## src/rtl/noc_credit_tx.sv

```systemverilog
// Credit-based NoC link transmitter: forwards local flits to a remote FIFO only while it holds credits.
// Optional macro CREDIT_TX_DEACT_EN adds a STOP/RUN/DRAIN link-deactivation FSM driven by link_en.
module noc_credit_tx #(
  parameter  int FLIT_WIDTH = 32,
  parameter  int CREDIT_MAX = 16,
  localparam int CRD_WIDTH  = $clog2(CREDIT_MAX + 1)
) (
  input  logic                  clk,
  input  logic                  rst_n,
  input  logic                  in_valid,
  input  logic [FLIT_WIDTH-1:0] in_flit,
  output logic                  in_ready,
  output logic                  out_valid,
  output logic [FLIT_WIDTH-1:0] out_flit,
  input  logic                  crd_rtn,
  input  logic                  link_en,
  output logic [CRD_WIDTH-1:0]  crd_cnt,
  output logic                  link_active,
  output logic                  crd_err
);

  localparam logic [CRD_WIDTH-1:0] CRD_FULL = CRD_WIDTH'(CREDIT_MAX);
  localparam logic [CRD_WIDTH-1:0] CRD_ONE  = CRD_WIDTH'(1);

  logic [CRD_WIDTH-1:0]  crd_cnt_q, crd_cnt_d;
  logic                  crd_err_q, crd_err_d;
  logic                  out_valid_q, out_valid_d;
  logic [FLIT_WIDTH-1:0] out_flit_q, out_flit_d;
  logic                  run;
  logic                  send;

  // ------------------------------------------------------------------------
  // Link activity control
  // ------------------------------------------------------------------------
`ifdef CREDIT_TX_DEACT_EN
  typedef enum logic [1:0] {
    ST_STOP  = 2'd0,
    ST_RUN   = 2'd1,
    ST_DRAIN = 2'd2
  } state_e;

  state_e state_q, state_d;

  // NOTE: every variable assigned in always_comb gets a default first, so no path can infer a latch.
  always_comb begin
    state_d = state_q;
    unique case (state_q)
      ST_STOP:  if (link_en) state_d = ST_RUN;
      ST_RUN:   if (!link_en) state_d = ST_DRAIN;
      // Leave DRAIN only once every credit is home and the last push has left the wire.
      ST_DRAIN: if ((crd_cnt_q == CRD_FULL) && !out_valid_q) state_d = ST_STOP;
      default:  state_d = ST_STOP;
    endcase
  end

  always_ff @(posedge clk or negedge rst_n) begin
    if (!rst_n) begin
      state_q <= ST_STOP;
    end else begin
      state_q <= state_d;
    end
  end

  assign run = (state_q == ST_RUN);
`else
  // Without deactivation the link simply comes up on the first edge after reset release.
  logic active_q;
  logic link_en_unused;

  assign link_en_unused = link_en;

  always_ff @(posedge clk or negedge rst_n) begin
    if (!rst_n) begin
      active_q <= 1'b0;
    end else begin
      active_q <= 1'b1;
    end
  end

  assign run = active_q;
`endif

  // ------------------------------------------------------------------------
  // Flow control and credit accounting
  // ------------------------------------------------------------------------
  assign in_ready = run && (crd_cnt_q != '0);
  assign send     = in_valid && in_ready;

  always_comb begin
    crd_cnt_d = crd_cnt_q;
    crd_err_d = crd_err_q;
    unique case ({send, crd_rtn})
      2'b10: crd_cnt_d = crd_cnt_q - CRD_ONE;
      2'b01: begin
        // A return with a full counter means the receiver returned more than it was given.
        if (crd_cnt_q == CRD_FULL) begin
          crd_err_d = 1'b1;
        end else begin
          crd_cnt_d = crd_cnt_q + CRD_ONE;
        end
      end
      default: ;
    endcase
  end

  always_comb begin
    out_valid_d = send;
    out_flit_d  = out_flit_q;
    if (send) begin
      out_flit_d = in_flit;
    end
  end

  // NOTE: sequential state uses non-blocking assignments so all flops update together on the edge.
  always_ff @(posedge clk or negedge rst_n) begin
    if (!rst_n) begin
      crd_cnt_q   <= CRD_FULL;
      crd_err_q   <= 1'b0;
      out_valid_q <= 1'b0;
      out_flit_q  <= '0;
    end else begin
      crd_cnt_q   <= crd_cnt_d;
      crd_err_q   <= crd_err_d;
      out_valid_q <= out_valid_d;
      out_flit_q  <= out_flit_d;
    end
  end

  assign out_valid   = out_valid_q;
  assign out_flit    = out_flit_q;
  assign crd_cnt     = crd_cnt_q;
  assign crd_err     = crd_err_q;
  assign link_active = run;

  // The counter can never exceed the receiver depth.
  a_cnt_bound: assert property (@(posedge clk) disable iff (!rst_n) crd_cnt_q <= CRD_FULL);

endmodule

```

## config.mk

```make
export PLATFORM = ihp-sg13g2
export DESIGN_NAME = noc_credit_tx
export DESIGN_NICKNAME = d
export VERILOG_FILES = /design/src/rtl/noc_credit_tx.sv
export SDC_FILE = /design/constraint.sdc
export NUM_CORES = 1
export LEC_CHECK = 0
export BUFFER_PORTS_ARGS = -buffer_cell sg13g2_buf_2
export CAP_MARGIN = 10
export CORE_AREA = 20 20 124 127
export DETAILED_ROUTE_END_ITERATION = 12
export DIE_AREA = 0 0 144 147
export GPL_TIMING_DRIVEN = 0
export PLACE_DENSITY_LB_ADDON = 0.05
export SLEW_MARGIN = 30
export SYNTH_ARGS = -nofsm -noshare
export SYNTH_HDL_FRONTEND = slang
export SYNTH_SLANG_ARGS = --single-unit
```

## constraint.sdc

```tcl
create_clock -name clk -period 1.3 [get_ports clk]
set_clock_uncertainty 0.1 [all_clocks]
set_input_delay 0.195 -clock clk [delete_from_list [all_inputs] [get_ports clk]]
set_output_delay 0.195 -clock clk [all_outputs]
set_load 0.02 [all_outputs]
```

; Yosys cells after proc, flatten, opt, wreduce, memory -nomap -nowiden
; Cells that the tools add are included.
; W data, S select, Z words.
[word_totals]
word_cells = 19
ff_bits = 40
latch_bits = 0
mem_bits_rw = 0
romBits = 0
memories = 0
[classes]
shifts = 0
order_cmp = 0
muxes = 2
n_addsub = 2
eq_ne = 4
n_mul = 0
n_bitwise = 0
reduce_logical = 6
n_div = 0
[ops]
columns = op, count
row1 = $pmux W5 S2, 1
row2 = $add A5 B1 Y5 const B, 1
row3 = $eq A5 B5 Y1 const B, 1
row4 = $mux W5, 1
row5 = $reduce_bool A5 Y1, 1
row6 = $sub A5 B1 Y5 const B, 1
row7 = $reduce_and A2 Y1, 2
row8 = $eq A2 B1 Y1 const B, 1
row9 = $eq A2 B2 Y1 const B, 1
row10 = $logic_and A1 B1 Y1, 2
row11 = $ne A2 B2 Y1 const B, 1
row12 = $reduce_bool A2 Y1, 1

; Logic depth before layout (Yosys ltp)
; Gate-level depths: netlist of run 1.
[depth]
word_depth = 6
depth_mapped = 5
depth_no_buf = 4

; Worst setup path after synthesis of run 1
; Ideal clock, no wire load.
[synth_timing]
path_kind = flip-flop to flip-flop
from = register crd_cnt_q[0], in the netlist crd_cnt[0]
to = register out_flit_q[0], in the netlist out_flit[0]
stages_incl_launch_ff = 6
setup_time_ns = 0.122
arrival_ns = 0.881
path_buffers = 2
slack_ns = 0.197
cell_sequence = dfrbpq_1 > buf_16 > nor3_2 > a21oi_2 > buf_8 > mux2_1
[synth_via]
elab_chain_len = 3
[synth_lines]
columns = element, line
row1 = from (decl), 25  ; logic [CRD_WIDTH-1:0] crd_cnt_q, crd_cnt_d;
row2 = from (signal assigned), 122  ; crd_cnt_q <= crd_cnt_d;
row3 = $reduce_bool A5 Y1, 86  ; assign in_ready = run && (crd_cnt_q != '0);
row4 = $logic_and A1 B1 Y1, 86
row5 = $logic_and A1 B1 Y1, 87  ; assign send = in_valid && in_ready;
row6 = to (signal assigned), 125  ; out_flit_q <= out_flit_d;
row7 = to (decl), 28  ; logic [FLIT_WIDTH-1:0] out_flit_q, out_flit_d;
; Every way passes these cells.
; A chain may end at the register's enable or synchronous reset.

; Worst setup path after layout of run 1
[layout_timing]
from = register crd_cnt_q[4], in the netlist crd_cnt[4]
to = output in_ready
[layout_via]
elab_chain_len = 2
[layout_lines]
columns = element, line
row1 = $reduce_bool A5 Y1, 86
row2 = $logic_and A1 B1 Y1, 86
row3 = to (decl), 12  ; output logic in_ready,
; Every way passes these cells.

==> results of run 1 <==
worst max path at each step:
stage                      startpoint                       end  cells past startpoint
6_report       crd_cnt[4]$_DFFE_PN1P_                  in_ready                      4
3_5_place_dp   crd_cnt[0]$_DFFE_PN0P_  out_flit[27]$_DFFE_PN0P_                      7
2_1_floorplan  crd_cnt[0]$_DFFE_PN0P_   out_flit[0]$_DFFE_PN0P_                      5
5_1_grt        crd_cnt[4]$_DFFE_PN1P_                  in_ready                      4
3_3_place_gp                 in_valid  out_flit[18]$_DFFE_PN0P_                      5
4_1_cts        crd_cnt[0]$_DFFE_PN0P_                  in_ready                      6
registers in the layout, summed over array words and instances, names as in the netlist:
name         count
crd_cnt          5
crd_err          1
out_valid        1
link_active      1
out_flit        32
kinds of logic after synthesis:
logic type / after synthesis / share of synthesized area, %
flops: 40 / 62.29
mux: 33 / 19.20
simple gates: 31 / 9.285
compound gates: 11 / 3.746
buf+inv: 7 / 4.787
xor+xnor: 1 / 0.4614
other cells: 1 / 0.2307
cell type report:
class | count | area, sq um | area share (%)
tie | 1 | 7.258 | 0.1745
multi-input combinational | 76 | 1032 | 24.83
buffer | 3 | 70.76 | 1.702
inverter | 2 | 10.89 | 0.2618
clock buffer | 9 | 130.6 | 3.141
sequential | 40 | 1963 | 47.21
timing repair buffer | 96 | 943.5 | 22.69
timing repair:
item	4_1_cts	5_1_grt
setup endpoints to repair	31	23
setup buffers	7	2
gates resized for setup	12	5
hold buffers	0	0
pin swaps	2	2
cells in the final DEF, fill, tap and decap left out, drive strengths merged, types with 2 or more instances in the layout:
| master | synthesis | layout |
|---|---|---|
| nor4 | 3 | 3 |
| a22oi | 2 | 2 |
| nand2 | 8 | 8 |
| or3 | 2 | 2 |
| buf | 5 | 108 |
| or2 | 2 | 2 |
| nor3 | 2 | 2 |
| a21oi | 3 | 3 |
| nor2 | 4 | 4 |
| nand3 | 3 | 3 |
| inv | 2 | 2 |
| o21ai | 4 | 4 |
| dfrbpq | 40 | 40 |
| and2 | 4 | 4 |
| mux2 | 33 | 33 |
worst max-delay path, delay by kind of cell (launching register included):
family	cells	cell delay, ns
buf+inv	1	0.08
flops	1	0.24
simple gates	3	0.37
where the power goes:
part	internal, W	switching (W)	total (W)
clock	0.000254	0.000269	0.000523
combinational	0.000532	0.000489	0.00102
sequential	0.00206	0.000147	0.00221
total	0.00285	0.000905	0.00375
routing by layer:
layer	global-route usage, %	share of wire, %	up-vias	routed length, microns
Metal3	7.467	44	6	3122
Metal1	-	-	680	-
Metal4	0	0.47	0	33
Metal2	12.18	55	591	3874
Metal5	0	0	-	0
metrics by stage:
stage	cell area (sq um)	utilization, %	setup TNS (ns)	instances
2_1_floorplan	3146	-	0	124
3_3_place_gp	3836	36.25	0	200
3_5_place_dp	3915	37.00	-6.835	211
4_1_cts	4157	39.28	0	227
5_1_grt	4159	39.30	0	227
6_report	4159	39.30	0	227
==> metrics.txt, run 1 <==
share of cells above drive strength 1 46.26%; number of library cell types mapped by synthesis 28; clk sink count 40; Synth area leaders dfrbpq_1 62%, mux2_1 17%, buf_8 3.0%, mux2_2 1.9%, nand2_1 1.6%; die width 144 microns; CP peak stage delay 0.24 ns; outcome complete, no violations; crit path cell chain nor2b_1 > nand2_2 > and2_1 > buf_8; die area 21,170 sq um; worst hold start in_flit[20]; syn nets 161; Final period util 92.58%; Critical Path End Type primary output; max_slew headroom 90.28%; die height 147 microns; Main synth FF type dfrbpq_1; Tapcell Cnt 0; vias 1,277; Synth Register Bits 40; # rows 27; clk slew on worst S/H paths 0.04 ns; P&R area growth vs syn 32.18%; DR vias/cell 5.626; WS Path Type reg -> out; Total GRT Usage 4.754%; min Tclk post-route 1.204 ns; 1st-pass router iterations 4; Ys Warns 1; Hold Path Depth 2; Initial Util 29.73%; I/O pins 78; fillcell total 651; final net count 266; total core area 10,580 sq um; TritonCTS Buffers 9; WHS 0.05491 ns; maximum fanout along the worst path 5; initial antenna violation count 0; Worst Hold Class in -> reg; max-fanout violation count 0; Worst Tran Pin Value 0.2436 ns; average wire per cell in the routed design 30.97 microns; gr ovfl total 0; Pwr per Cell Area 902.6 nW/um^2; sequential area share after synthesis 62.29%; Post-synth top cells 40 x dfrbpq_1, 30 x mux2_1, 7 x nand2_1; total power 0.003753 W; CTS H-tree depth 3; first-pass GRT wire length 10.66 mm; Synth top area share 62.29%; worst setup margin 0.09644 ns; CP startpoint kind flip-flop; Worst VDD drop 5403 uV; ANT cells 0; Leak 430.3 nW; worst r2r dst out_flit[27]$_DFFE_PN0P_; largest net degree at the start of global routing 9; Mapped Area 3146 sq um; CTS tree done; Hold Path End out_flit[20]$_DFFE_PN0P_; syn avg cell area 25.37 sq um; Final Hold Fails 0; top-count cell post-synth dfrbpq_1; reg-to-reg slack, setup 0.12 ns; R2R depth 7; post-detailed-route count of antenna-violating nets 0; Final GP Congestion 0.5627; worst path arrival time 0.91 ns; Final Slew Violations 0; # setup viols final 0; HPWL after DPL 5.626 mm; Cells after Synth 124; slowest library cell on the worst path dfrbpq_1; I/O Buffers 76; post-synth top area cell dfrbpq_1; dpl ws -0.3099 ns; clk buf depth 2; initial drt markers 63; DRC Markers 0; root buf cell buf_4; worst endpoint required time 1.00 ns; maximum clock rate 0.8309 GHz; maxcap violations 0; unrepaired setup endpoints after global routing false; final WL 7.030 mm; worst skew pair latency 0.23 ns; vias in the first global route 1,451; reg-to-reg startpoint crd_cnt[1]$_DFFE_PN0P_
Power figures use the tool's default switching activity.
==> run 2: changes to the inputs <==
--- a/config.mk
+++ b/config.mk
@@ -12,6 +12,7 @@
 export DIE_AREA = 0 0 144 147
 export GPL_TIMING_DRIVEN = 0
 export PLACE_DENSITY_LB_ADDON = 0.05
+export SETUP_SLACK_MARGIN = 0.4
 export SLEW_MARGIN = 30
 export SYNTH_ARGS = -nofsm -noshare
 export SYNTH_HDL_FRONTEND = slang
==> run 2 against run 1 <==
  * Critical path depth increased by 5
  * Combinational power increased by 36%
  * Clock power increased by 18%
  * Final area increased by 14%
  * Sequential share of layout area decreased by 5.5 points
  * Register-to-register slack got worse by 0.06 ns
  * Fmax decreased by 2.7%
  * Setup slack got worse by 0.033 ns
  * First-iteration DRC count increased by 14%
  * Worst hold slack got worse by 0.00081 ns
  * Largest cell class unchanged
  * Non-clock buffer count increased by 16
==> metrics.txt, run 2 (same netlist as run 1, synthesis figures left out) <==
HPWL after DPL 5.548 mm (-1.4%); register area 1970 sq um (+0.37%); root buf cell buf_4; crit path cell chain buf_8 > buf_16 > nor3_2 > buf_2 > a21oi_2 > buf_8 > buf_16 > buf_16 > mux2_1; total power 0.004200 W (+12%); placed inst area 3932 sq um (+0.42%); worst path arrival time 1.25 ns (+0.34 ns); P&R area growth vs syn 50.12%; fillcell total 627 (-3.7%); Comb pwr share 33.1% (+5.9 points); worst skew pair latency 0.23 ns (about the same); CP startpoint kind flip-flop; average wire per cell in the routed design 30.14 microns (-2.7%); design internal power 0.003187 W (+12%); sequential power share 52.2% (-6.7 points); Sw Ratio 24.11% (about the same); clk buf depth 2 (unchanged); Leak 408.3 nW (-5.1%); maximum clock rate 0.8087 GHz (-2.7%); outcome complete, no violations; Worst VDD drop 6126 uV (+13%); max_slew headroom 89.80% (-0.48 points); die area 21,170 sq um (unchanged); Clock power frac 14.7% (+0.8 points); 1st-pass router iterations 4 (unchanged); dpl ws -0.2532 ns (+0.05669 ns); maxcap violations 0 (unchanged); Critical Path End Type flip-flop; # rows 27 (unchanged); Final GP Congestion 0.5751 (+2.2%); largest net degree at the start of global routing 9 (unchanged); final instance area 4723 sq um (+14%); final WL 7.536 mm (+7.2%); most common cell after layout, fill and taps aside buf_2; clk slew on worst S/H paths 0.05 ns (about the same); min Tclk post-route 1.237 ns (+0.03305 ns); initial drt markers 72 (+14%); I/O pins 78 (unchanged); share of cells above drive strength 1 50.00% (+3.7 points); CP peak stage delay 0.20 ns (-0.04 ns); switching power 0.001013 W (+12%); Final Slew Violations 0 (unchanged); Worst Tran Pin Value 0.2557 ns (+0.01211 ns); ANT cells 0 (unchanged); unrepaired setup endpoints after global routing true; I/O Buffers 76 (unchanged); Total GRT Usage 4.967% (+0.21 points); Tapcell Cnt 0 (unchanged); Final Hold Fails 0 (unchanged); worst endpoint required time 1.31 ns (+0.31 ns); first-pass GRT wire length 11.10 mm (+4.2%); slowest library cell on the worst path dfrbpq_2; clk sink count 40 (unchanged); hold_buf cts 0 (unchanged); commonest non-fill, non-tap cells in the layout 79 x buf_2, 34 x dfrbpq_1, 30 x mux2_1, 22 x buf_1, 12 x buf_8; die height 147 microns (unchanged); maximum fanout along the worst path 8 (+3); Most Frequent Cell on Critical Path buf_16; Pwr per Cell Area 889.2 nW/um^2 (-1.5%); initial antenna violation count 0 (unchanged); gr ovfl total 0 (unchanged); CTS tree done; vias in the first global route 1,493 (+2.9%); total core area 10,580 sq um (unchanged); WS Path Type reg -> reg; Final period util 95.12% (+2.5 points); Multi-input gate area 1034 sq um (+0.18%); TritonCTS Buffers 9 (unchanged); # setup viols final 0 (unchanged); CTS H-tree depth 3 (unchanged); max-fanout violation count 0 (unchanged); die width 144 microns (unchanged); Initial Util 29.73% (unchanged); final net count 282 (+6.0%); vias 1,346 (+5.4%); Worst Hold Class in -> reg; post-detailed-route count of antenna-violating nets 0 (unchanged); DRC Markers 0 (unchanged); worst setup margin 0.06339 ns (-0.03305 ns); DR vias/cell 5.384 (-4.3%); max FFs per register 32 (unchanged); WHS 0.05411 ns (-0.0008063 ns)
run 2: power groups by stage:
stage,logic [W],registers [W],clock network (W)
2_1_floorplan,0.000435,0.00237,0
3_3_place_gp,0.000985,0.00221,0
3_5_place_dp,0.00101,0.00223,0
4_1_cts,0.00125,0.00221,0.000638
5_1_grt,0.00148,0.00221,0.000692
6_report,0.00139,0.00219,0.000616
run 2: per-stage QoR:
step | util, % | instances | setup TNS (ns)
after floorplan | - | 124 | 0
after global placement | 36.33 | 200 | 0
after detailed placement | 37.16 | 212 | -5.376
after CTS | 43.21 | 244 | 0
after global routing | 44.63 | 250 | 0
final | 44.63 | 250 | 0
run 2: final timing paths:
check / cells after the start / startpoint / slack (ns) / to
max: 9 / crd_cnt[1]$_DFFE_PN0P_ / 0.06 / out_flit[30]$_DFFE_PN0P_
min: 2 / in_flit[14] / 0.05 / out_flit[14]$_DFFE_PN0P_
max reg2reg: 9 / crd_cnt[1]$_DFFE_PN0P_ / 0.06 / out_flit[30]$_DFFE_PN0P_
min reg2reg: 1 / crd_err$_DFFE_PN0P_ / 0.19 / crd_err$_DFFE_PN0P_
max in group asynchronous: 4 / rst_n / 0.49 / out_flit[13]$_DFFE_PN0P_
min in group asynchronous: 2 / rst_n / 0.19 / crd_cnt[4]$_DFFE_PN1P_
run 2: worst max-delay path, delay by kind of cell (launching register included):
family / cells / cell delay [ns]
muxes: 1 / 0.13
DFF: 1 / 0.20
and+or+nand+nor: 1 / 0.11
buffers and inverters: 6 / 0.52
AOI/OAI and AO/OA: 1 / 0.06
run 2: cell type report:
class                      count  area share (%)
sequential                    40           41.72
buffer                         5           4.341
clock buffer                  16           3.842
inverter                       2          0.2689
timing repair buffer         110           27.78
multi-input combinational     76           21.90
tie                            1          0.1537
run 2: layer usage:
metal / global-route usage (%) / up-vias / wire, microns
Metal1: - / 720 / -
Metal5: 0 / - / 0
Metal3: 7.809 / 15 / 3268
Metal2: 12.71 / 611 / 4236
Metal4: 0 / 0 / 31
run 2: timing repair:
item / 4_1_cts / 5_1_grt
pin swaps: 6 / 2
setup buffers: 16 / 6
cloned: 0 / 0
endpoints found under the setup margin: 58 / 52
endpoints found under the hold margin: 0 / 0
resized for setup: 35 / 12
==> run 3: changes to the inputs <==
--- a/config.mk
+++ b/config.mk
@@ -11,7 +11,7 @@
 export DETAILED_ROUTE_END_ITERATION = 12
 export DIE_AREA = 0 0 144 147
 export GPL_TIMING_DRIVEN = 0
-export PLACE_DENSITY_LB_ADDON = 0.05
+export PLACE_DENSITY = 0.52
 export SETUP_SLACK_MARGIN = 0.4
 export SLEW_MARGIN = 30
 export SYNTH_ARGS = -nofsm -noshare
==> run 3 against run 2 <==
  * Clock power down 1%
  * Routed wire length is 3.2% lower
  * Setup slack got worse by 0.034 ns
  * Sequential share of layout area down 2.8 points
  * Sequential power about the same
  * Sequential cell count unchanged
  * Critical path type is now reg -> out
  * Largest power group unchanged
==> metrics.txt, run 3 (same netlist as run 1, synthesis figures left out) <==
CP startpoint kind flip-flop; WS Path Type reg -> out; unrepaired setup endpoints after global routing true; ANT cells 0 (unchanged); HPWL after DPL 5.353 mm (-3.5%); Initial Util 29.73% (unchanged); I/O Buffers 76 (unchanged); die width 144 microns (unchanged); maximum fanout along the worst path 2 (-6); Final period util 97.77% (+2.7 points); average wire per cell in the routed design 28.61 microns (-5.1%); DR vias/cell 5.251 (-2.5%); Hold Path Depth 2 (unchanged); WP buf/inv 3 (-3); # setup viols final 0 (unchanged); Tapcell Cnt 0 (unchanged); maximum clock rate 0.7867 GHz (-2.7%); outcome complete, no violations; worst endpoint required time 1.00 ns (-0.31 ns); 1st-pass router iterations 4 (unchanged); clk buf depth 2 (unchanged); largest net degree at the start of global routing 9 (unchanged); die height 147 microns (unchanged); CP Depth 6 (-3); DRC Markers 0 (unchanged); vias 1,339 (-0.52%); Pwr per Cell Area 891.9 nW/um^2 (+0.30%); max FFs per register 32 (unchanged); maxcap violations 0 (unchanged); P&R area growth vs syn 60.84%; min Tclk post-route 1.271 ns (+0.03445 ns); Final GP Congestion 0.5648 (-1.8%); Hold Path End out_flit[7]$_DFFE_PN0P_; initial drt markers 54 (-25%); reg-to-reg startpoint crd_cnt[1]$_DFFE_PN0P_; Final Slew Violations 0 (unchanged); Leak 393.4 nW (-3.7%); max-fanout violation count 0 (unchanged); worst skew pair latency 0.23 ns (about the same); final design utilization 47.82% (+3.2 points); # rows 27 (unchanged); TritonCTS Buffers 9 (unchanged); initial antenna violation count 0 (unchanged); total core area 10,580 sq um (unchanged); crit path cell chain buf_8 > buf_16 > nor3_2 > nand2_2 > and2_2 > buf_8; max_slew headroom 90.28% (+0.47 points); final net count 287 (+1.8%); share of cells above drive strength 1 52.16% (+2.2 points); vias in the first global route 1,432 (-4.1%); total power 0.004513 W (+7.5%); R2R depth 9 (unchanged); kind of cell adding the most delay to the critical path simple AND/OR/NAND/NOR gates; slowest library cell on the worst path dfrbpq_2; reg-to-reg slack, setup 0.06 ns (about the same); worst path arrival time 0.98 ns (-0.27 ns); post-detailed-route count of antenna-violating nets 0 (unchanged); most common cell after layout, fill and taps aside buf_2; fillcell total 624 (-0.48%); Worst Tran Pin Value 0.2438 ns (-0.01191 ns); worst r2r dst out_flit[17]$_DFFE_PN0P_; I/O pins 78 (unchanged); final WL 7.296 mm (-3.2%); clk sink count 40 (unchanged); commonest non-fill, non-tap cells in the layout 73 x buf_2, 34 x dfrbpq_1, 30 x mux2_1, 23 x buf_1, 17 x buf_8; Critical Path End Type primary output; root buf cell buf_4; die area 21,170 sq um (unchanged); worst hold start in_flit[7]; CTS H-tree depth 3 (unchanged); Worst Hold Class in -> reg; Final Hold Fails 0 (unchanged); gr ovfl total 0 (unchanged); CP peak stage delay 0.19 ns (about the same); Most Frequent Cell on Critical Path buf_8; Worst VDD drop 6206 uV (+1.3%); Total GRT Usage 4.674% (-0.29 points); clk slew on worst S/H paths 0.04 ns (about the same); first-pass GRT wire length 10.50 mm (-5.4%); CTS tree done
[run 3: cell types whose count changed in the layout (fill, tap and decap cells not counted)]
| cell | previous run | this run |
|---|---|---|
| buf_2 | 79 | 73 |
| buf_16 | 9 | 14 |
| buf_8 | 12 | 17 |
| nor4_1 | 3 | 1 |
| nor4_2 | 0 | 2 |
| buf_1 | 22 | 23 |
| inv_2 | 1 | 0 |
| inv_8 | 0 | 1 |
| nand2_1 | 6 | 5 |
| nand2_2 | 2 | 3 |
| nor2b_1 | 1 | 0 |
| nor2b_2 | 0 | 1 |
[run 3: area by class of cell]
| cell class | count | area (sq um) | area share [%] |
|---|---|---|---|
| Buffer | 5 | 205.0 | 4.052 |
| Sequential cell | 40 | 1970 | 38.94 |
| Timing Repair Buffer | 115 | 1609 | 31.80 |
| Clock buffer | 16 | 181.4 | 3.586 |
| Inverter | 2 | 23.59 | 0.4661 |
| Tie cell | 1 | 7.258 | 0.1434 |
| Multi-Input combinational cell | 76 | 1063 | 21.01 |
[run 3: stage by stage]
stage	hold slack, ns	setup TNS, ns	area [sq um]	worst slack (ns)	std cells
after floorplan	0.1920	0	3155	0.2572	124
after CTS	0.03823	0	4661	0.04969	242
after detailed placement	0.1770	-5.671	3925	-0.2474	211
after global placement	0.1766	0	3845	0.09802	200
final	0.05234	0	5060	0.02894	255
after global routing	0.02298	-0.03860	5060	-0.03860	255
[run 3: power by group]
| part | switching [W] | internal [W] |
|---|---|---|
| combinational | 0.000648 | 0.00107 |
| clock | 0.000294 | 0.000314 |
| sequential | 0.000114 | 0.00207 |
| total | 0.00106 | 0.00346 |
[run 3: what timing repair did]
action | 4_1_cts | 5_1_grt
pin swaps | 2 | 7
setup buffers | 15 | 13
hold buffers | 0 | 0
setup endpoints to repair | 42 | 52
resized for setup | 41 | 28
[run 3: worst max path at each step]
stage,end,slack (ns),from
after global placement,out_flit[22]$_DFFE_PN0P_,0.1,in_valid
final,in_ready,0.03,crd_cnt[1]$_DFFE_PN0P_
after global routing,in_ready,-0.04,crd_cnt[1]$_DFFE_PN0P_
after CTS,in_ready,0.05,crd_cnt[1]$_DFFE_PN0P_
after detailed placement,out_flit[4]$_DFFE_PN0P_,-0.25,crd_cnt[1]$_DFFE_PN0P_
after floorplan,out_flit[0]$_DFFE_PN0P_,0.26,crd_cnt[0]$_DFFE_PN0P_
[run 3: metal layers]
layer / GRT usage (%) / vias up / routed length (microns) / share of wire [%]
Metal3: 8.608 / 10 / 3613 / 50
Metal2: 10.25 / 598 / 3638 / 50
Metal4: 0 / 2 / 42 / 0.58
Metal1: - / 729 / - / -
Metal5: 0 / - / 1 / 0.014
